The PDK used here is ASAP7 with modified .lib files: the timing, capacitance and power values were changed, while the .lef, .gds and wire RC files are unchanged. All results below are for the modified .lib, and differ from what the original PDK gives.

==> src/rtl/adc_conv_ctrl_if.sv <==
// Bundles the ADC-side and downstream valid/ready signals of the conversion controller.
// The master modport is the controller; the slave modport is the ADC plus the consumer.
interface adc_conv_ctrl_if #(
  parameter int NBITS = 12
) ();
  logic             adc_rst;
  logic             st_conv;
  logic             adc_done;
  logic [NBITS-1:0] adc_result;
  logic [NBITS-1:0] data_out;
  logic             data_valid;
  logic             data_ready;

  modport master (
    output adc_rst, st_conv, data_out, data_valid,
    input  adc_done, adc_result, data_ready
  );

  modport slave (
    input  adc_rst, st_conv, data_out, data_valid,
    output adc_done, adc_result, data_ready
  );
endinterface

==> src/rtl/adc_conv_ctrl.sv <==
// SAR ADC conversion initiator: resets the ADC, drives the sample window, waits for done,
// captures the result and presents it on valid/ready, with one-shot and periodic triggers.
module adc_conv_ctrl #(
  parameter int NBITS          = 12,
  parameter int SAMPLE_CYCLES  = 8,
  parameter int TIMEOUT_CYCLES = 255,
  parameter int PERIOD_CYCLES  = 1000
) (
  input  logic clkin,
  input  logic rst_n,
  input  logic start,
  input  logic cont_en,
  input  logic clr_flags,
  output logic busy,
  output logic timeout_err,
  output logic overrun,
  output logic trig_miss,
  adc_conv_ctrl_if.master bus
);
  localparam int SW = $clog2(SAMPLE_CYCLES) + 1;
  localparam int TW = $clog2(TIMEOUT_CYCLES + 1);
  localparam int PW = $clog2(PERIOD_CYCLES + 1);

  typedef enum logic [2:0] {
    ST_INIT   = 3'd0,
    ST_IDLE   = 3'd1,
    ST_SAMPLE = 3'd2,
    ST_CONV   = 3'd3,
    ST_CAPT   = 3'd4
  } state_t;

  state_t           state_r, state_s;
  logic [SW-1:0]    cnt_r, cnt_s;
  logic [TW-1:0]    tcnt_r, tcnt_s;
  logic [PW-1:0]    timer_r, timer_s;
  logic             st_conv_r, st_conv_s;
  logic             adc_rst_r, adc_rst_s;
  logic [NBITS-1:0] data_out_r, data_out_s;
  logic             data_valid_r, data_valid_s;
  logic             busy_r, busy_s;
  logic             timeout_r, timeout_s;
  logic             overrun_r, overrun_s;
  logic             trig_miss_r, trig_miss_s;
  logic             meta_r, s1_r, s2_r;
  logic             done_edge_s, timer_hit_s, trig_s;
  logic             capture_s, to_set_s, ov_set_s, miss_set_s;

  // adc_done is asynchronous: two flops for metastability, a third for the rising-edge detect
  always_ff @(posedge clkin or negedge rst_n) begin
    if (!rst_n) begin
      meta_r <= 1'b0;
      s1_r   <= 1'b0;
      s2_r   <= 1'b0;
    end else begin
      meta_r <= bus.adc_done;
      s1_r   <= meta_r;
      s2_r   <= s1_r;
    end
  end

  assign done_edge_s = s1_r & ~s2_r;
  assign timer_hit_s = cont_en & (timer_r == PW'(PERIOD_CYCLES - 1));
  assign trig_s      = start | timer_hit_s;

  // Next-state, next-output and flag logic for the conversion sequencer
  always_comb begin
    state_s    = state_r;
    cnt_s      = cnt_r;
    tcnt_s     = tcnt_r;
    st_conv_s  = st_conv_r;
    adc_rst_s  = adc_rst_r;
    data_out_s = data_out_r;
    capture_s  = 1'b0;
    to_set_s   = 1'b0;
    ov_set_s   = 1'b0;
    case (state_r)
      ST_INIT: begin
        adc_rst_s = 1'b1;
        if (cnt_r == SW'(1)) begin
          state_s   = ST_IDLE;
          adc_rst_s = 1'b0;
          cnt_s     = SW'(0);
        end else begin
          cnt_s = cnt_r + SW'(1);
        end
      end
      ST_IDLE: begin
        if (trig_s) begin
          st_conv_s = 1'b1;
          cnt_s     = SW'(SAMPLE_CYCLES - 1);
          state_s   = ST_SAMPLE;
        end else begin
          state_s = ST_IDLE;
        end
      end
      ST_SAMPLE: begin
        if (cnt_r == SW'(0)) begin
          st_conv_s = 1'b0;
          tcnt_s    = TW'(0);
          state_s   = ST_CONV;
        end else begin
          cnt_s = cnt_r - SW'(1);
        end
      end
      ST_CONV: begin
        tcnt_s = tcnt_r + TW'(1);
        if (done_edge_s) begin
          state_s = ST_CAPT;
        end else if (tcnt_r == TW'(TIMEOUT_CYCLES - 1)) begin
          // abort and re-run the ADC reset sequence; no result is produced
          to_set_s  = 1'b1;
          adc_rst_s = 1'b1;
          cnt_s     = SW'(0);
          state_s   = ST_INIT;
        end else begin
          state_s = ST_CONV;
        end
      end
      ST_CAPT: begin
        capture_s  = 1'b1;
        data_out_s = bus.adc_result;
        state_s    = ST_IDLE;
      end
      default: begin
        state_s   = ST_INIT;
        st_conv_s = 1'b0;
        adc_rst_s = 1'b1;
        cnt_s     = SW'(0);
      end
    endcase

    // A capture coinciding with an accept keeps valid high with the new data
    if (capture_s) begin
      data_valid_s = 1'b1;
      ov_set_s     = data_valid_r & ~bus.data_ready;
    end else if (data_valid_r && bus.data_ready) begin
      data_valid_s = 1'b0;
    end else begin
      data_valid_s = data_valid_r;
    end

    if (!cont_en) begin
      timer_s = PW'(0);
    end else if (timer_hit_s) begin
      timer_s = PW'(0);
    end else begin
      timer_s = timer_r + PW'(1);
    end

    miss_set_s  = timer_hit_s & (state_r != ST_IDLE);
    timeout_s   = to_set_s   | (timeout_r   & ~clr_flags);
    overrun_s   = ov_set_s   | (overrun_r   & ~clr_flags);
    trig_miss_s = miss_set_s | (trig_miss_r & ~clr_flags);
    busy_s      = (state_s != ST_IDLE) | adc_rst_s;
  end

  // State, counters and all registered outputs
  always_ff @(posedge clkin or negedge rst_n) begin
    if (!rst_n) begin
      state_r      <= ST_INIT;
      cnt_r        <= SW'(0);
      tcnt_r       <= TW'(0);
      timer_r      <= PW'(0);
      st_conv_r    <= 1'b0;
      adc_rst_r    <= 1'b1;
      data_out_r   <= NBITS'(0);
      data_valid_r <= 1'b0;
      busy_r       <= 1'b1;
      timeout_r    <= 1'b0;
      overrun_r    <= 1'b0;
      trig_miss_r  <= 1'b0;
    end else begin
      state_r      <= state_s;
      cnt_r        <= cnt_s;
      tcnt_r       <= tcnt_s;
      timer_r      <= timer_s;
      st_conv_r    <= st_conv_s;
      adc_rst_r    <= adc_rst_s;
      data_out_r   <= data_out_s;
      data_valid_r <= data_valid_s;
      busy_r       <= busy_s;
      timeout_r    <= timeout_s;
      overrun_r    <= overrun_s;
      trig_miss_r  <= trig_miss_s;
    end
  end

  assign bus.st_conv    = st_conv_r;
  assign bus.adc_rst    = adc_rst_r;
  assign bus.data_out   = data_out_r;
  assign bus.data_valid = data_valid_r;
  assign busy           = busy_r;
  assign timeout_err    = timeout_r;
  assign overrun        = overrun_r;
  assign trig_miss      = trig_miss_r;
endmodule

==> src/flat_wrapper.sv <==
// flat-port wrapper written by rule: the top's interface ports become plain ports
module adc_conv_ctrl_flat 
#(
  parameter int NBITS          = 12,
  parameter int SAMPLE_CYCLES  = 8,
  parameter int TIMEOUT_CYCLES = 255,
  parameter int PERIOD_CYCLES  = 1000
)
  (clkin, rst_n, start, cont_en, clr_flags, busy, timeout_err, overrun, trig_miss, bus_adc_rst, bus_st_conv, bus_data_out, bus_data_valid, bus_adc_done, bus_adc_result, bus_data_ready);
  adc_conv_ctrl_if #(.NBITS(NBITS)) bus_i ();
  input  logic clkin;
  input  logic rst_n;
  input  logic start;
  input  logic cont_en;
  input  logic clr_flags;
  output logic busy;
  output logic timeout_err;
  output logic overrun;
  output logic trig_miss;
  output wire logic [$bits(bus_i.adc_rst)-1:0] bus_adc_rst;
  output wire logic [$bits(bus_i.st_conv)-1:0] bus_st_conv;
  output wire logic [$bits(bus_i.data_out)-1:0] bus_data_out;
  output wire logic [$bits(bus_i.data_valid)-1:0] bus_data_valid;
  input wire logic [$bits(bus_i.adc_done)-1:0] bus_adc_done;
  input wire logic [$bits(bus_i.adc_result)-1:0] bus_adc_result;
  input wire logic [$bits(bus_i.data_ready)-1:0] bus_data_ready;
  assign bus_adc_rst = bus_i.adc_rst;
  assign bus_st_conv = bus_i.st_conv;
  assign bus_data_out = bus_i.data_out;
  assign bus_data_valid = bus_i.data_valid;
  assign bus_i.adc_done = bus_adc_done;
  assign bus_i.adc_result = bus_adc_result;
  assign bus_i.data_ready = bus_data_ready;
  adc_conv_ctrl #(.NBITS(NBITS), .SAMPLE_CYCLES(SAMPLE_CYCLES), .TIMEOUT_CYCLES(TIMEOUT_CYCLES), .PERIOD_CYCLES(PERIOD_CYCLES)) u_core (.clkin(clkin), .rst_n(rst_n), .start(start), .cont_en(cont_en), .clr_flags(clr_flags), .busy(busy), .timeout_err(timeout_err), .overrun(overrun), .trig_miss(trig_miss), .bus(bus_i));
endmodule
==> config.mk <==
export PLATFORM = asap7
export DESIGN_NAME = adc_conv_ctrl_flat
export DESIGN_NICKNAME = d
export VERILOG_FILES = /design/src/rtl/adc_conv_ctrl_if.sv /design/src/rtl/adc_conv_ctrl.sv /design/src/flat_wrapper.sv
export SDC_FILE = /design/constraint.sdc
export NUM_CORES = 1
export LEC_CHECK = 0
export ABC_AREA = 1
export BUFFER_PORTS_ARGS = -buffer_cell BUFx2_ASAP7_75t_R
export CORE_MARGIN = 2
export CORE_UTILIZATION = 43
export CORNER = WC
export DETAILED_ROUTE_END_ITERATION = 6
export SETUP_SLACK_MARGIN = 5.0
export SLEW_MARGIN = 25
export SYNTH_ARGS = -nofsm -noshare
export SYNTH_HDL_FRONTEND = slang
export SYNTH_SLANG_ARGS = --single-unit
export WC_NLDM_LIB_FILES = /design/modified/asap7sc7p5t_AO_RVT_SS_nldm_211120.lib /design/modified/asap7sc7p5t_INVBUF_RVT_SS_nldm_220122.lib /design/modified/asap7sc7p5t_OA_RVT_SS_nldm_211120.lib /design/modified/asap7sc7p5t_SIMPLE_RVT_SS_nldm_211120.lib /design/modified/asap7sc7p5t_SEQ_RVT_SS_nldm_220123.lib
==> constraint.sdc <==
# times in ps, capacitances in fF
create_clock -name clkin -period 565 [get_ports clkin]
set_input_delay 56.5 -clock clkin [delete_from_list [all_inputs] [get_ports clkin]]
set_output_delay 56.5 -clock clkin [all_outputs]
set_load 1 [all_outputs]
==> asap7_excerpts/config.mk <==
# Some lines of asap7/config.mk
# The design's config.mk overrides what is set with ?=.
export DONT_USE_CELLS          = *x1p*_ASAP7* *xp*_ASAP7*
export DONT_USE_CELLS          += SDF* ICG*
export IO_PLACER_H             ?= M4
export IO_PLACER_V             ?= M5
export PLACE_DENSITY ?= 0.60
export MIN_ROUTING_LAYER       ?= M2
export MIN_CLK_ROUTING_LAYER   ?= M4
export MAX_ROUTING_LAYER       ?= M7
==> asap7_excerpts/tech.lef <==
# Some lines of asap7/lef/asap7_tech_1x_201209.lef
LAYER M1
  TYPE ROUTING ;
  DIRECTION VERTICAL ;
  PITCH 0.036 ;
  WIDTH 0.018 ;
END M1
LAYER M2
  TYPE ROUTING ;
  DIRECTION HORIZONTAL ;
  WIDTH 0.018 ;
  PITCH 0.045 0.036 ;
END M2
LAYER M3
  TYPE ROUTING ;
  DIRECTION VERTICAL ;
  PITCH 0.036 ;
  WIDTH 0.018 ;
END M3
LAYER M4
  TYPE ROUTING ;
  DIRECTION HORIZONTAL ;
  PITCH 0.048 ;
  WIDTH 0.024 ;
END M4
LAYER M5
  TYPE ROUTING ;
  DIRECTION VERTICAL ;
  PITCH 0.048 ;
  WIDTH 0.024 ;
END M5
LAYER M6
  TYPE ROUTING ;
  DIRECTION HORIZONTAL ;
  PITCH 0.064 ;
  WIDTH 0.032 ;
END M6
LAYER M7
  TYPE ROUTING ;
  DIRECTION VERTICAL ;
  PITCH 0.064 ;
  WIDTH 0.032 ;
  TYPE ROUTING ;
  DIRECTION VERTICAL ;
END M7
# Some lines of asap7/lef/asap7sc7p5t_28_R_1x_220121a.lef
SITE asap7sc7p5t
  CLASS CORE ;
  SIZE 0.054 BY 0.270 ;
END asap7sc7p5t
==> asap7_excerpts/setRC.tcl <==
# Some lines of asap7/setRC.tcl
# Resistance in kohm and capacitance in fF, per um of wire. Final timing uses extracted values instead.
set_layer_rc -layer M2 -resistance 4.62311E-02 -capacitance 1.84542E-01
set_layer_rc -layer M3 -resistance 3.63251E-02 -capacitance 1.53955E-01
set_layer_rc -layer M4 -resistance 2.03083E-02 -capacitance 1.89434E-01
set_layer_rc -layer M5 -resistance 1.93005E-02 -capacitance 1.71593E-01
set_layer_rc -layer M6 -resistance 1.18619E-02 -capacitance 1.76146E-01
set_layer_rc -layer M7 -resistance 1.25311E-02 -capacitance 1.47030E-01
set_wire_rc -signal -resistance 3.23151E-02 -capacitance 1.73323E-01
set_wire_rc -clock -resistance 5.13971E-02 -capacitance 1.44549E-01
==> asap7_excerpts/modified/cells.lib <==
/* modified .lib: these are not the original PDK's values */
/* An excerpt, not the whole library; the values are the modified ones that the flow read. Cells:
   for some kinds of gate, the type with the most instances after synthesis of run 1. Some cells of
   the worst setup path after layout of run 1 are included. Delay tables are given for some arcs of
   that path, cut to the rows and columns near its slews and loads. Of an arc's conditions, only
   those that set its delay on the path are kept. The other tables are samples, cut to their first
   index points. All files have the units and conditions of the first. Other cells, attributes and
   tables are omitted. */
/* /design/modified/asap7sc7p5t_AO_RVT_SS_nldm_211120.lib (modified) */
library (asap7sc7p5t_AO_RVT_SS_nldm_211120) {
  delay_model : table_lookup;
  capacitive_load_unit (1,ff);
  leakage_power_unit : "1pW";
  time_unit : "1ps";
  voltage_unit : "1V";
  input_threshold_pct_fall : 50;
  input_threshold_pct_rise : 50;
  nom_voltage : 0.63;
  output_threshold_pct_fall : 50;
  output_threshold_pct_rise : 50;
  slew_lower_threshold_pct_fall : 10;
  slew_lower_threshold_pct_rise : 10;
  slew_upper_threshold_pct_fall : 90;
  slew_upper_threshold_pct_rise : 90;
  lu_table_template (delay_template_7x7_x1) {
    variable_1 : input_net_transition;
    variable_2 : total_output_net_capacitance;
  }
  power_lut_template (power_template_7x7_x1) {
    variable_1 : input_transition_time;
    variable_2 : total_output_net_capacitance;
  }
  cell (AO21x1_ASAP7_75t_R) {
    area : 0.08748;
    leakage_power () {
      value : 3398.56;
    }
    pin (Y) {
      direction : output;
      function : "(A1 * A2) + (B)";
      max_capacitance : 46.08;
      internal_power () {
        related_pin : "B";
        when : "(!A1 * !A2)";
        rise_power (power_template_7x7_x1) {
          index_1 ("5, 10, 20");
          index_2 ("0.72, 1.44, 2.88");
          values ( \
            "0.0536688, 0.0554294, 0.0567749", \
            "0.0521142, 0.0539429, 0.0554156", \
            "0.0492559, 0.0508739, 0.0527061" \
          );
        }
      }
    }
    pin (A1) {
      direction : input;
      capacitance : 0.596827;
    }
    pin (A2) {
      direction : input;
      capacitance : 0.612772;
    }
    pin (B) {
      direction : input;
      capacitance : 0.613804;
    }
  }
  cell (AOI21x1_ASAP7_75t_R) {
    area : 0.11664;
    pin (Y) {
      direction : output;
      function : "(!A1 * !B) + (!A2 * !B)";
      max_capacitance : 23.04;
      timing () {
        related_pin : "B";
        timing_sense : negative_unate;
        timing_type : combinational;
        when : "(A1 * !A2)";
        cell_rise (delay_template_7x7_x1) {
          index_1 ("80, 160, 320");
          index_2 ("0.72, 1.44, 2.88");
          values ( \
            "41.6755, 51.8526, 68.6014", \
            "52.4769, 65.6219, 88.2373", \
            "65.3868, 82.6208, 112.528" \
          );
        }
      }
    }
    pin (A1) {
      direction : input;
      capacitance : 1.19416;
    }
    pin (A2) {
      direction : input;
      capacitance : 1.02701;
    }
    pin (B) {
      direction : input;
      capacitance : 1.23697;
    }
  }
}
/* /design/modified/asap7sc7p5t_INVBUF_RVT_SS_nldm_220122.lib (modified) */
library (asap7sc7p5t_INVBUF_RVT_SS_nldm_211120) {
  lu_table_template (delay_template_7x7_x1) {
    variable_1 : input_net_transition;
    variable_2 : total_output_net_capacitance;
  }
  cell (BUFx6f_ASAP7_75t_R) {
    area : 0.1458;
    leakage_power () {
      value : 11598.3;
    }
    pin (Y) {
      direction : output;
      function : "A";
      max_capacitance : 184.32;
      timing () {
        related_pin : "A";
        timing_sense : positive_unate;
        timing_type : combinational;
        cell_rise (delay_template_7x7_x1) {
          index_1 ("5, 10, 20");
          index_2 ("2.88, 5.76");
          values ( \
            "24.2295, 28.6991", \
            "26.4738, 31.0195", \
            "30.7866, 35.2189" \
          );
        }
      }
    }
    pin (A) {
      direction : input;
      capacitance : 1.44382;
    }
  }
  cell (INVx1_ASAP7_75t_R) {
    area : 0.04374;
    leakage_power () {
      value : 862.733;
    }
    pin (Y) {
      direction : output;
      function : "!A";
      max_capacitance : 46.08;
    }
    pin (A) {
      direction : input;
      capacitance : 0.648218;
    }
  }
  cell (INVx2_ASAP7_75t_R) {
    area : 0.05832;
    pin (Y) {
      direction : output;
      function : "!A";
      max_capacitance : 92.16;
      timing () {
        related_pin : "A";
        timing_sense : negative_unate;
        timing_type : combinational;
        cell_fall (delay_template_7x7_x1) {
          index_1 ("20, 40, 80, 160, 320");
          index_2 ("1.44, 2.88, 5.76, 11.52, 23.04");
          values ( \
            "10.8953, 14.4445, 20.4776, 32.45, 56.4223", \
            "14.6951, 19.636, 27.0987, 39.155, 63.171", \
            "19.8373, 26.8586, 37.2436, 52.3241, 76.4661", \
            "26.6953, 36.3677, 50.9681, 72.3675, 102.672", \
            "35.7451, 49.4573, 69.8597, 99.5089, 142.495" \
          );
        }
      }
    }
    pin (A) {
      direction : input;
      capacitance : 1.24248;
    }
  }
}
/* /design/modified/asap7sc7p5t_OA_RVT_SS_nldm_211120.lib (modified) */
library (asap7sc7p5t_OA_RVT_SS_nldm_211120) {
  lu_table_template (delay_template_7x7_x1) {
    variable_1 : input_net_transition;
    variable_2 : total_output_net_capacitance;
  }
  cell (OAI21x1_ASAP7_75t_R) {
    area : 0.11664;
    leakage_power () {
      value : 2004.67;
    }
    pin (Y) {
      direction : output;
      function : "(!A1 * !A2) + (!B)";
      max_capacitance : 46.08;
    }
    pin (A1) {
      direction : input;
      capacitance : 1.16191;
    }
    pin (A2) {
      direction : input;
      capacitance : 0.988035;
    }
    pin (B) {
      direction : input;
      capacitance : 1.31934;
    }
  }
  cell (OAI22x1_ASAP7_75t_R) {
    area : 0.1458;
    pin (Y) {
      direction : output;
      function : "(!A1 * !A2) + (!B1 * !B2)";
      max_capacitance : 46.08;
      timing () {
        related_pin : "B1";
        timing_sense : negative_unate;
        timing_type : combinational;
        when : "(A1 * A2 * !B2)";
        cell_rise (delay_template_7x7_x1) {
          index_1 ("40, 80");
          index_2 ("0.72, 1.44");
          values ( \
            "30.5134, 36.5814", \
            "37.928, 45.2556" \
          );
        }
      }
    }
    pin (A1) {
      direction : input;
      capacitance : 1.1146;
    }
    pin (A2) {
      direction : input;
      capacitance : 1.27101;
    }
    pin (B1) {
      direction : input;
      capacitance : 1.0172;
    }
    pin (B2) {
      direction : input;
      capacitance : 1.17347;
    }
  }
}
/* /design/modified/asap7sc7p5t_SIMPLE_RVT_SS_nldm_211120.lib (modified) */
library (asap7sc7p5t_SIMPLE_RVT_SS_nldm_211120) {
  lu_table_template (delay_template_7x7_x1) {
    variable_1 : input_net_transition;
    variable_2 : total_output_net_capacitance;
  }
  power_lut_template (power_template_7x7_x1) {
    variable_1 : input_transition_time;
    variable_2 : total_output_net_capacitance;
  }
  cell (AND3x1_ASAP7_75t_R) {
    area : 0.08748;
    leakage_power () {
      value : 1703.81;
    }
    pin (Y) {
      direction : output;
      function : "(A * B * C)";
      max_capacitance : 46.08;
      timing () {
        related_pin : "A";
        timing_sense : positive_unate;
        timing_type : combinational;
        cell_rise (delay_template_7x7_x1) {
          index_1 ("5, 10, 20");
          index_2 ("0.72, 1.44");
          values ( \
            "39.1592, 46.2829", \
            "40.6374, 47.719", \
            "44.0256, 51.1281" \
          );
        }
      }
    }
    pin (A) {
      direction : input;
      capacitance : 0.685835;
    }
    pin (B) {
      direction : input;
      capacitance : 0.638916;
    }
    pin (C) {
      direction : input;
      capacitance : 0.637929;
    }
  }
  cell (NAND2x1_ASAP7_75t_R) {
    area : 0.08748;
    leakage_power () {
      value : 2090.79;
    }
    pin (Y) {
      direction : output;
      function : "(!A) + (!B)";
      max_capacitance : 46.08;
      timing () {
        related_pin : "A";
        timing_sense : negative_unate;
        timing_type : combinational;
        cell_rise (delay_template_7x7_x1) {
          index_1 ("5, 10, 20");
          index_2 ("0.72, 1.44, 2.88");
          values ( \
            "20.2289, 26.6432, 39.2016", \
            "22.4509, 28.9203, 41.5308", \
            "27.2317, 33.6619, 46.2727" \
          );
        }
      }
    }
    pin (A) {
      direction : input;
      capacitance : 1.18387;
    }
    pin (B) {
      direction : input;
      capacitance : 1.18329;
    }
  }
  cell (NOR2x1_ASAP7_75t_R) {
    area : 0.08748;
    leakage_power () {
      value : 1474.26;
    }
    pin (Y) {
      direction : output;
      function : "(!A * !B)";
      max_capacitance : 46.08;
      timing () {
        related_pin : "A";
        timing_sense : negative_unate;
        timing_type : combinational;
        cell_rise (delay_template_7x7_x1) {
          index_1 ("5, 10");
          index_2 ("0.72, 1.44");
          values ( \
            "14.0841, 18.7807", \
            "15.7326, 20.464" \
          );
        }
      }
      internal_power () {
        related_pin : "B";
        rise_power (power_template_7x7_x1) {
          index_1 ("5, 10, 20");
          index_2 ("0.72, 1.44, 2.88");
          values ( \
            "0.14146, 0.143519, 0.144649", \
            "0.137667, 0.140137, 0.142202", \
            "0.134607, 0.136616, 0.1397" \
          );
        }
      }
    }
    pin (A) {
      direction : input;
      capacitance : 1.15645;
    }
    pin (B) {
      direction : input;
      capacitance : 1.17545;
    }
  }
  cell (OR3x1_ASAP7_75t_R) {
    area : 0.08748;
    leakage_power () {
      value : 1826.64;
    }
    pin (Y) {
      direction : output;
      function : "(A) + (B) + (C)";
      max_capacitance : 46.08;
      timing () {
        related_pin : "A";
        timing_sense : positive_unate;
        timing_type : combinational;
        cell_rise (delay_template_7x7_x1) {
          index_1 ("80, 160");
          index_2 ("1.44, 2.88");
          values ( \
            "40.0074, 49.0131", \
            "49.3323, 58.3719" \
          );
        }
        cell_fall (delay_template_7x7_x1) {
          index_1 ("20, 40");
          index_2 ("5.76, 11.52");
          values ( \
            "69.6193, 96.8059", \
            "74.855, 102.061" \
          );
        }
      }
    }
    pin (A) {
      direction : input;
      capacitance : 0.648031;
    }
    pin (B) {
      direction : input;
      capacitance : 0.602866;
    }
    pin (C) {
      direction : input;
      capacitance : 0.60348;
    }
  }
  cell (TIEHIx1_ASAP7_75t_R) {
    area : 0.04374;
    leakage_power () {
      value : 2.36989;
    }
    pin (H) {
      direction : output;
      function : "1";
    }
  }
  cell (XOR2x2_ASAP7_75t_R) {
    area : 0.16038;
    leakage_power () {
      value : 6418.48;
    }
    pin (Y) {
      direction : output;
      function : "(A * !B) + (!A * B)";
      max_capacitance : 92.16;
      timing () {
        related_pin : "A";
        timing_sense : positive_unate;
        timing_type : combinational;
        when : "!B";
        cell_rise (delay_template_7x7_x1) {
          index_1 ("5, 10, 20");
          index_2 ("1.44, 2.88, 5.76");
          values ( \
            "32.0726, 38.0008, 48.2149", \
            "33.4868, 39.4023, 49.6092", \
            "35.923, 41.8383, 52.0288" \
          );
        }
      }
    }
    pin (A) {
      direction : input;
      capacitance : 0.771002;
    }
    pin (B) {
      direction : input;
      capacitance : 0.820052;
    }
  }
}
/* /design/modified/asap7sc7p5t_SEQ_RVT_SS_nldm_220123.lib (modified) */
library (asap7sc7p5t_SEQ_RVT_SS_nldm_220123) {
  lu_table_template (delay_template_7x7) {
    variable_1 : input_net_transition;
    variable_2 : total_output_net_capacitance;
  }
  power_lut_template (passive_power_template_7x1) {
    variable_1 : input_transition_time;
  }
  cell (DFFASRHQNx1_ASAP7_75t_R) {
    area : 0.37908;
    leakage_power () {
      value : 6046.63;
    }
    pin (QN) {
      direction : output;
      function : "IQN";
      max_capacitance : 46.08;
      timing () {
        related_pin : "CLK";
        timing_sense : non_unate;
        timing_type : rising_edge;
        cell_rise (delay_template_7x7) {
          index_1 ("80, 160, 320");
          index_2 ("5.76, 11.52, 23.04");
          values ( \
            "161.305, 205.199, 289.182", \
            "178.703, 222.596, 306.553", \
            "203.019, 246.905, 330.696" \
          );
        }
      }
    }
    pin (CLK) {
      direction : input;
      capacitance : 0.442662;
      internal_power () {
        when : "(!D * !RESETN * !SETN * !QN)";
        rise_power (passive_power_template_7x1) {
          index_1 ("5, 10");
          values ( \
            "0.26109, 0.259156" \
          );
        }
      }
    }
    pin (D) {
      direction : input;
      capacitance : 0.538367;
    }
    pin (RESETN) {
      direction : input;
      capacitance : 0.718106;
    }
    pin (SETN) {
      direction : input;
      capacitance : 1.04694;
    }
    ff (IQN,IQNN) {
      clear : "!SETN";
      clocked_on : "CLK";
      next_state : "!D";
      preset : "!RESETN";
    }
  }
}
# results with the modified .lib
* The excerpt's cells in the synthesized netlist of run 1
** Instances and area
- DFFASRHQNx1 :: count 47, area 17.817 um^2
- INVx1 :: count 39, area 1.706 um^2
- NOR2x1 :: count 38, area 3.324 um^2
- AO21x1 :: count 21, area 1.837 um^2
- OAI21x1 :: count 14, area 1.633 um^2
- OR3x1 :: count 13, area 1.137 um^2
- NAND2x1 :: count 11, area 0.962 um^2
- AND3x1 :: count 10, area 0.875 um^2
- INVx2 :: count 9, area 0.525 um^2
- XOR2x2 :: count 8, area 1.283 um^2
- OAI22x1 :: count 8, area 1.166 um^2
- AOI21x1 :: count 2, area 0.233 um^2
- BUFx6f :: count 1, area 0.146 um^2
- TIEHIx1 :: count 1, area 0.044 um^2
- other types (16) :: count 37, area 4.695 um^2
- all cells :: count 259, area 37.383 um^2

* Slew, load and delay along the final worst setup path of run 1
Loads are pin plus wire capacitance. Wire resistance can move a delay away from a plain table lookup.
** Start of the path
- Kind :: flip-flop to flip-flop
- Clock arrival at the launching flip-flop :: 110.9 ps
** Arcs
- DFFASRHQNx1 :: arc CLK -> QN, edge in and out rise -> rise, input wire delay 0.0 ps, input slew 93.5 ps, fanout 8, load capacitance 8.56 fF, arc delay 185.2 ps
- INVx2 :: arc A -> Y, edge in and out rise -> fall, input wire delay 0.8 ps, input slew 162.5 ps, fanout 1, load capacitance 0.71 fF, arc delay 21.9 ps
- OR3x1 :: arc A -> Y, edge in and out fall -> fall, input wire delay 0.1 ps, input slew 27.0 ps, fanout 6, load capacitance 7.64 fF, arc delay 79.8 ps
- AOI21x1 :: arc B -> Y, edge in and out fall -> rise, input wire delay 1.0 ps, input slew 87.2 ps, fanout 2, load capacitance 2.34 fF, arc delay 63.8 ps
- OR3x1 :: arc A -> Y, edge in and out rise -> rise, input wire delay 0.1 ps, input slew 80.8 ps, fanout 2, load capacitance 2.22 fF, arc delay 44.8 ps
- INVx2 :: arc A -> Y, edge in and out rise -> fall, input wire delay 0.4 ps, input slew 37.5 ps, fanout 7, load capacitance 8.55 fF, arc delay 31.1 ps
- OAI22x1 :: arc B1 -> Y, edge in and out fall -> rise, input wire delay 2.3 ps, input slew 44.6 ps, fanout 1, load capacitance 0.79 fF, arc delay 31.9 ps
** End of the path
- Arrival time :: 574.1 ps
- Data required time :: 636.4 ps
- Slack :: 62.3 ps

# results with the modified .lib
==> out/qor.txt, run 1 <==
Max Cap Viol: 0
die width: 13.3 µm
Warnings, synthesis: 1
Pre-antenna DRT Iters: 2
Worst slew margin: 48.8%
crit end category: flip-flop
Sink Count: 47
TNS Setup: 0 ps
post-CTS setup buffers: 0
most crowded layer after global routing: M2
post-synth cell types: 30
Detail Route Antenna Nets: 0
Via Count: 2,519
worst slack, placed: 74.7 ps
largest net degree at the start of global routing: 34
fin worst setup slack: 62.3 ps
gr ovfl total: 0
Synth top area share: 47.7%
power density cells: 6650 mW/mm²
initial DRC count: 26
crit path kind: reg2reg
antenna fix cells: 0
synthesized flop and latch total: 47
worst hold path class: in2reg
crit share post-route: 89.0%
CP Data Arrival Time: 574 ps
Worst-path clk slew: 94 ps
leakage: 725 nW
Clock Latency Late Sink: 111 ps
max-slew violations: 0
Top FF cell, synth: DFFASRHQNx1
initial cell density of the core: 45.4%
synth cell count leaders: 47 x DFFASRHQNx1, 39 x INVx1, 38 x NOR2x1
Avg WL per Cell: 1.48 µm
M3 Resource Use GR: 9.23%
top cell type by total area after synthesis: DFFASRHQNx1
hold buffers post-CTS: 34
vias in the first global route: 2,355
CTS tree: done
H-Tree Depth: 2
hpwl dp: 484 µm
sequential cell area fraction in the yosys report: 47.7%
number of nets in the layout: 405
Area contributors post-synth: DFFASRHQNx1 48%, NOR2x1 8.9%, AO21x1 4.9%
Tmin final: 503 ps
Area Overhead vs Synth: 26.6%
Via-to-Cell Ratio: 5.56
Slew @ Worst Pin: 164 ps
CTS max path bufs: 2
total length of routed wires: 671 µm
number of CTS-inserted buffers: 5
CTS root buf: BUFx2
clk_skew: 16.1 ps
first-pass GRT wire length: 1110 µm
DRC: 0
CP Launch Type: flip-flop
row cnt: 33
fraction of layout cells with a size suffix above 1: 33.6%
GR Layer Usage M2: 10.0%
Max VDD drop: 0.00219 V
CP required: 636 ps
Synth Instances: 259
GRT Util Overall: 4.72%
outcome: finished clean
Final setup viols: 0
die area: 178 µm²
fmax: 1990 MHz
port bufs: 37
M4 global-route usage: 2.13%
Final Hold Fails: 0
unrepaired setup endpoints after global routing: false
Chip Height: 13.3 µm
IO Pins: 38
most common cell in the synthesized netlist: DFFASRHQNx1
Final GP Congestion: 0.541
ys async rst share: 100%
# fillers: 435
Core ar.: 82.3 µm²
synthesized area: 37.4 µm²
Max FO, Critical Path: 8
Avg Cell Area, Syn: 0.144 µm²
[worst max-delay path, stage by stage, from the launching register on]
cell         delay [ps]
DFFASRHQNx1         185
INVx2                22
OR3x1                80
AOI21x1              64
OR3x1                45
INVx2                31
OAI22x1              32
[cells in the final DEF, fill, tap and decap left out, drive strengths merged, types with 10 or more instances in the layout]
cell type	n
INV	53
AO21	21
OR3	14
BUF	84
NOR2	44
OAI21	14
AND3	10
DFFASRHQN	47
TIEHI	47
NAND2	14
[routing by layer]
metal,vias to the layer above,wire length [µm]
M6,0,0
M2,1374,255
M7,-,0
M1,1017,-
M3,97,318
M4,31,61
M5,0,36
[kinds of logic (layout without fill, tap and decap cells)]
logic type      count (synthesis)  count (layout)  synth area share [%]
simple gates                   96              96                  25.2
buf+inv                        55             137                  7.88
compound gates                 47              47                  13.6
flops                          47              47                  47.7
xor+xnor                       13              13                  5.58
other cells                     1              47                 0.117
[metrics by stage]
stage | cell area, µm² | utilization [%] | hold WS, ps | instances | total power, W
finish | 47.3 | 57.5 | 10.1 | 453 | 0.000314
global route | 47.3 | 57.5 | 3.41 | 453 | 0.000329
CTS | 47.0 | 57.2 | 0.343 | 449 | 0.000317
detailed placement | 43.8 | 53.2 | 66.3 | 407 | 0.000274
global placement | 43.8 | 53.2 | 66.1 | 407 | 0.000274
floorplan | 39.4 | - | 8.09 | 305 | 0.000246
[report_power, final]
part / switching [W] / leakage [nW] / internal [W]
logic: 0.0000844 / 564 / 0.0000624
clock network: 0.0000286 / 15.3 / 0.0000108
registers: 0.0000219 / 146 / 0.000106
[worst paths after layout]
| check | start | to | slack, ps | cells past startpoint |
|---|---|---|---|---|
| min | cont_en | u_core.timer_r[1] | 10 | 3 |
| min reg2reg | u_core.meta_r | u_core.s1_r | 72 | 1 |
| min in group asynchronous | rst_n | u_core.bus.adc_rst | 38 | 5 |
| max | u_core.state_r[0] | u_core.tcnt_r[2] | 62 | 6 |
| max reg2reg | u_core.state_r[0] | u_core.tcnt_r[2] | 62 | 6 |
| max in group asynchronous | rst_n | u_core.state_r[1] | 451 | 5 |
[sequential cells by signal (all words and copies together), names as in the netlist, 3 cells and up]
name / count
u_core.bus.data_out: 12
u_core.tcnt_r: 8
u_core.state_r: 3
u_core.timer_r: 10
u_core.cnt_r: 4
[layout make-up]
cell class / instances / area, µm² / area share [%]
flip-flops and latches: 47 / 17.8 / 37.7
multi-input cells: 156 / 16.6 / 35.0
repair buffers: 79 / 5.89 / 12.4
inverters: 50 / 2.41 / 5.08
tie cells: 47 / 2.06 / 4.35
well taps: 66 / 1.92 / 4.07
clock buffers: 5 / 0.365 / 0.770
clock inverters: 3 / 0.277 / 0.586
Power figures use the tool's default switching activity.
==> run 2: changes to the inputs <==
--- a/config.mk
+++ b/config.mk
@@ -5,9 +5,8 @@
 export SDC_FILE = /design/constraint.sdc
 export NUM_CORES = 1
 export LEC_CHECK = 0
-export ABC_AREA = 1
 export BUFFER_PORTS_ARGS = -buffer_cell BUFx2_ASAP7_75t_R
-export CORE_MARGIN = 2
+export CORE_MARGIN = 3
 export CORE_UTILIZATION = 43
 export CORNER = WC
 export DETAILED_ROUTE_END_ITERATION = 6
==> constraint.sdc (replaced) <==
# times in ps, capacitances in fF
create_clock -name clkin -period 630 [get_ports clkin]
set_input_delay 63 -clock clkin [delete_from_list [all_inputs] [get_ports clkin]]
set_output_delay 63 -clock clkin [all_outputs]
set_load 1 [all_outputs]
# results with the modified .lib
==> out/qor.txt, run 2 <==
outcome: finished clean
M3 routed WL: 300 µm
crit end category: flip-flop
worst hold path class: in2reg
cells on worst reg2reg path: 5
GRT Util Overall: 3.70%
initial cell density of the core: 45.5%
CP Launch Type: flip-flop
Max Cap Viol: 0
Core ar.: 78.4 µm²
post-synth cell types: 35
antenna fix cells: 0
FF-to-FF Start: u_core.timer_r[5]
most common cell after layout, fill and taps aside: BUFx2
CTS root buf: BUFx2
CP required: 697 ps
sequential cell area fraction in the yosys report: 50.0%
Worst-path clk slew: 76 ps
Synth top area share: 50.0%
top cell type by total area after synthesis: DFFASRHQNx1
CTS max path bufs: 2
Final GP Congestion: 0.562
HP Start: bus_adc_result[6]
max reg flops: 12
Final setup viols: 0
Avg WL per Cell: 1.71 µm
total length of routed wires: 687 µm
Via-to-Cell Ratio: 5.92
Area contributors post-synth: DFFASRHQNx1 50%, AO21x1 5.2%, AND2x2 4.9%
gr ovfl total: 0
vias in the first global route: 2,219
synth cell count leaders: 47 x DFFASRHQNx1, 34 x INVx1, 21 x AO21x1
CP Data Arrival Time: 618 ps
power density cells: 5750 mW/mm²
M4 WL: 79 µm
crit share post-route: 87.6%
leakage: 662 nW
Worst Hold Path EP: u_core.bus.data_out[6]
max-slew violations: 0
Sink Count: 47
uppermost layer routed: M5
reg2reg end: u_core.cnt_r[2]
row cnt: 32
Chip Height: 15.1 µm
most frequent cells in the layout: 62 x BUFx2, 47 x DFFASRHQNx1, 47 x TIEHIx1
H-Tree Depth: 2
Pre-antenna DRT Iters: 3
Via Count: 2,378
Critical Path Max Stage Delay: 145 ps
initial DRC count: 39
Top FF cell, synth: DFFASRHQNx1
Most Frequent Cell on Critical Path: NAND3x2
# fillers: 445
Synth Instances: 237
Worst slew margin: 44.7%
depth of the worst hold-timing path: 3
Clock Latency Late Sink: 105 ps
Slew @ Worst Pin: 177 ps
critical path's slowest cell: DFFASRHQNx1
Tmin final: 552 ps
largest net degree at the start of global routing: 24
die width: 15.1 µm
most common cell in the synthesized netlist: DFFASRHQNx1
Max VDD drop: 0.00178 V
post-CTS setup buffers: 0
Area Overhead vs Synth: 21.2%
crit-path cells: OR4x1 -> OR5x1 -> NAND3x2 -> NAND3x2 -> AOI22x1
fraction of layout cells with a size suffix above 1: 33.1%
fmax: 1810 MHz
port bufs: 37
clk_skew: 11.9 ps
IO Pins: 38
ys async rst share: 100%
number of CTS-inserted buffers: 5
unrepaired setup endpoints after global routing: false
hpwl dp: 543 µm
DRC: 0
wire length on M2: 287 µm
Layout Utilization: 55.2%
Warnings, synthesis: 1
synthesized flop and latch total: 47
TNS Setup: 0 ps
die area: 228 µm²
synthesized area: 35.7 µm²
Avg Cell Area, Syn: 0.150 µm²
crit path kind: reg2reg
Detail Route Antenna Nets: 0
CTS tree: done
number of nets in the layout: 356
Final Hold Fails: 0
reg-to-reg setup timing slack: 78 ps
first-pass GRT wire length: 1110 µm
Max FO, Critical Path: 5
## run 2: cell families (layout without fill, tap and decap cells)
group | Yosys count | in the layout | synth area share (%)
and+or+nand+nor | 97 | 97 | 28.0
DFF | 47 | 47 | 50.0
buffers and inverters | 45 | 100 | 7.36
AOI/OAI and AO/OA | 42 | 42 | 12.3
xor gates and xnor gates | 5 | 5 | 2.25
other | 1 | 47 | 0.123
## run 2: worst max-delay path: cells and delay by family (launching register included)
family / cells / cell delay, ps
AND/OR/NAND/NOR: 4 / 326
AO/OA/AOI/OAI: 1 / 42
flip-flops: 1 / 145
## run 2: how the worst max path moves through the flow
| stage | endpoint | cells past startpoint | start | slack [ps] |
|---|---|---|---|---|
| 5_1_grt | u_core.cnt_r[0] | 5 | u_core.timer_r[5] | 57 |
| 2_1_floorplan | u_core.cnt_r[3] | 6 | u_core.timer_r[5] | 128 |
| 6_report | u_core.cnt_r[2] | 5 | u_core.timer_r[5] | 78 |
| 4_1_cts | u_core.cnt_r[2] | 5 | u_core.timer_r[5] | 74 |
| 3_3_place_gp | u_core.cnt_r[2] | 5 | u_core.timer_r[5] | 96 |
| 3_5_place_dp | u_core.cnt_r[2] | 5 | u_core.timer_r[5] | 90 |
## run 2: per-layer routing
layer,up-vias,global-route usage (%)
M7,-,0
M6,0,0
M5,0,1.01
M4,15,1.87
M3,113,6.64
M2,1305,8.55
M1,945,-
## run 2: where the power goes
| group | total, W | leakage (nW) | switching [W] | internal (W) |
|---|---|---|---|---|
| combinational | 0.000113 | 499 | 0.0000619 | 0.0000506 |
| sequential | 0.000105 | 148 | 0.0000111 | 0.0000935 |
| clock | 0.0000309 | 14.7 | 0.0000215 | 0.00000944 |
| total | 0.000249 | 662 | 0.0000945 | 0.000154 |
## run 2: final cells by class
type	instances	area [µm²]	share of cell area [%]
Clock inverter	2	0.131	0.304
Timing Repair Buffer	58	4.24	9.81
Tie cell	47	2.06	4.76
Sequential cell	47	17.8	41.2
Multi-Input combinational cell	144	15.2	35.1
Inverter	34	1.49	3.44
Clock buffer	6	0.452	1.05
Tap cell	64	1.87	4.32
## run 2: per-stage QoR
step / hold slack [ps] / area (µm²) / std cells / setup slack (ps) / power (W)
CTS: 2.71 / 43.1 / 400 / 74.2 / 0.000251
finish: 13.7 / 43.2 / 402 / 78.4 / 0.000249
global placement: 72.7 / 41.7 / 381 / 95.6 / 0.000219
global route: 1.72 / 43.2 / 402 / 57.2 / 0.000260
floorplan: 14.6 / 37.7 / 283 / 128 / 0.000199
detailed placement: 72.7 / 41.7 / 381 / 90.3 / 0.000219
## run 2: timing repair
| item | 4_1_cts | 5_1_grt |
|---|---|---|
| hold buffers | 11 | 2 |
| gates resized for setup | 0 | 0 |
| endpoints found under the hold margin | 33 | 2 |
==> run 3: changes to the inputs <==
--- a/config.mk
+++ b/config.mk
@@ -10,6 +10,7 @@
 export CORE_UTILIZATION = 43
 export CORNER = WC
 export DETAILED_ROUTE_END_ITERATION = 6
+export PLACE_DENSITY = 0.76
 export SETUP_SLACK_MARGIN = 5.0
 export SLEW_MARGIN = 25
 export SYNTH_ARGS = -nofsm -noshare
# results with the modified .lib
==> out/qor.txt, run 3 (synthesis results as in run 2) <==
outcome: finished clean
fmax: 1800 MHz
GRT Util Overall: 3.73%
crit path kind: reg2reg
antenna fix cells: 0
Final Instance Area: 43.4 µm²
IO Pins: 38
crit share post-route: 88.3%
unrepaired setup endpoints after global routing: false
initial cell density of the core: 45.5%
CTS max path bufs: 2
number of nets in the layout: 356
net switching power: 0.0000960 W
internal power: 0.000155 W
initial DRC count: 72
Final GP Congestion: 0.553
fraction of layout cells with a size suffix above 1: 33.1%
die width: 15.1 µm
Area Overhead vs Synth: 21.7%
M4 WL: 72 µm
port bufs: 37
largest net degree at the start of global routing: 29
Max VDD drop: 0.00153 V
CP required: 699 ps
Chip Height: 15.1 µm
CTS resizes: 0
CP Data Arrival Time: 625 ps
Final Hold Fails: 0
M3 routed WL: 313 µm
wire length on M2: 274 µm
most common cell after layout, fill and taps aside: BUFx2
gr ovfl total: 0
most frequent cells in the layout: 60 x BUFx2, 47 x DFFASRHQNx1, 47 x TIEHIx1
crit end category: flip-flop
Layout Utilization: 55.4%
row cnt: 32
Max FO, Critical Path: 5
H-Tree Depth: 2
Final Power: 0.000252 W
leakage: 672 nW
CTS tree: done
DRC: 0
Tmin final: 556 ps
number of CTS-inserted buffers: 5
total length of routed wires: 691 µm
Via-to-Cell Ratio: 6.02
die area: 228 µm²
Worst slew margin: 54.4%
Core ar.: 78.4 µm²
Max Cap Viol: 0
max reg flops: 12
Combinational Power Share: 44.9%
Clock Latency Late Sink: 105 ps
Sink Count: 47
first-pass GRT wire length: 1120 µm
CTS root buf: BUFx2
Slew @ Worst Pin: 146 ps
Detail Route Antenna Nets: 0
clock network fraction of total power: 13.2%
Final setup viols: 0
Pre-antenna DRT Iters: 4
clk_skew: 11.8 ps
max-slew violations: 0
Worst-path clk slew: 76 ps
Flop pwr share: 42.0%
worst hold path class: in2async
Avg WL per Cell: 1.72 µm
Via Count: 2,419
post-CTS setup buffers: 0
Placed Area: 41.6 µm²
vias in the first global route: 2,262
Switching Share: 38.2%
hpwl dp: 540 µm
CP Launch Type: flip-flop
power density cells: 5790 mW/mm²
TNS Setup: 0 ps
run 3: power by group through the flow:
| stage | clock network [W] | registers, W | logic (W) |
|---|---|---|---|
| 3_3_place_gp | 0 | 0.000108 | 0.000110 |
| 5_1_grt | 0.0000364 | 0.000107 | 0.000120 |
| 3_5_place_dp | 0 | 0.000108 | 0.000112 |
| 4_1_cts | 0.0000339 | 0.000106 | 0.000113 |
| 2_1_floorplan | 0 | 0.000104 | 0.0000949 |
| 6_report | 0.0000331 | 0.000106 | 0.000113 |
run 3: area by class of cell:
cell class,count,area (µm²)
clock inverter,1,0.0875
tap,64,1.87
sequential,47,17.8
multi-input combinational,144,15.2
fill,422,35.0
inverter,34,1.49
clock buffer,7,0.539
timing repair buffer,58,4.39
tie,47,2.06
run 3: per-stage QoR:
| step | hold slack (ps) | std cells | worst slack, ps |
|---|---|---|---|
| 2_1_floorplan | 14.6 | 283 | 128 |
| 3_3_place_gp | 72.6 | 380 | 100 |
| 3_5_place_dp | 72.6 | 380 | 92.4 |
| 4_1_cts | 3.10 | 399 | 76.8 |
| 5_1_grt | 1.05 | 402 | 62.7 |
| 6_report | 10.8 | 402 | 73.9 |
run 3: routing by layer:
metal / share of wire (%) / global-route usage [%]
M6: 0 / 0
M4: 10 / 1.65
M2: 40 / 8.49
M3: 45 / 6.69
M7: 0 / 0
M5: 4.6 / 1.43
run 3: final timing paths:
check / start / endpoint / slack (ps) / depth (start not counted)
max reg2reg: u_core.timer_r[5] / u_core.cnt_r[0] / 74 / 5
min reg2reg: u_core.meta_r / u_core.s1_r / 71 / 1
min in group clkin: bus_adc_result[7] / u_core.bus.data_out[7] / 14 / 3
min: rst_n / u_core.bus.adc_rst / 11 / 4
max: u_core.timer_r[5] / u_core.cnt_r[0] / 74 / 5
max in group asynchronous: rst_n / u_core.trig_miss / 415 / 7
run 3: critical path, stage by stage, from the launching register on:
cell and delay (ps):
DFFASRHQNx1 146, OR4x1 81, OR5x1 111, NAND3x2 80
NAND3x2 54, AOI22x1 45
run 3: repair_timing:
item / 4_1_cts / 5_1_grt
setup endpoints to repair: 0 / 0
endpoints found under the hold margin: 40 / 1
hold buffers: 11 / 1
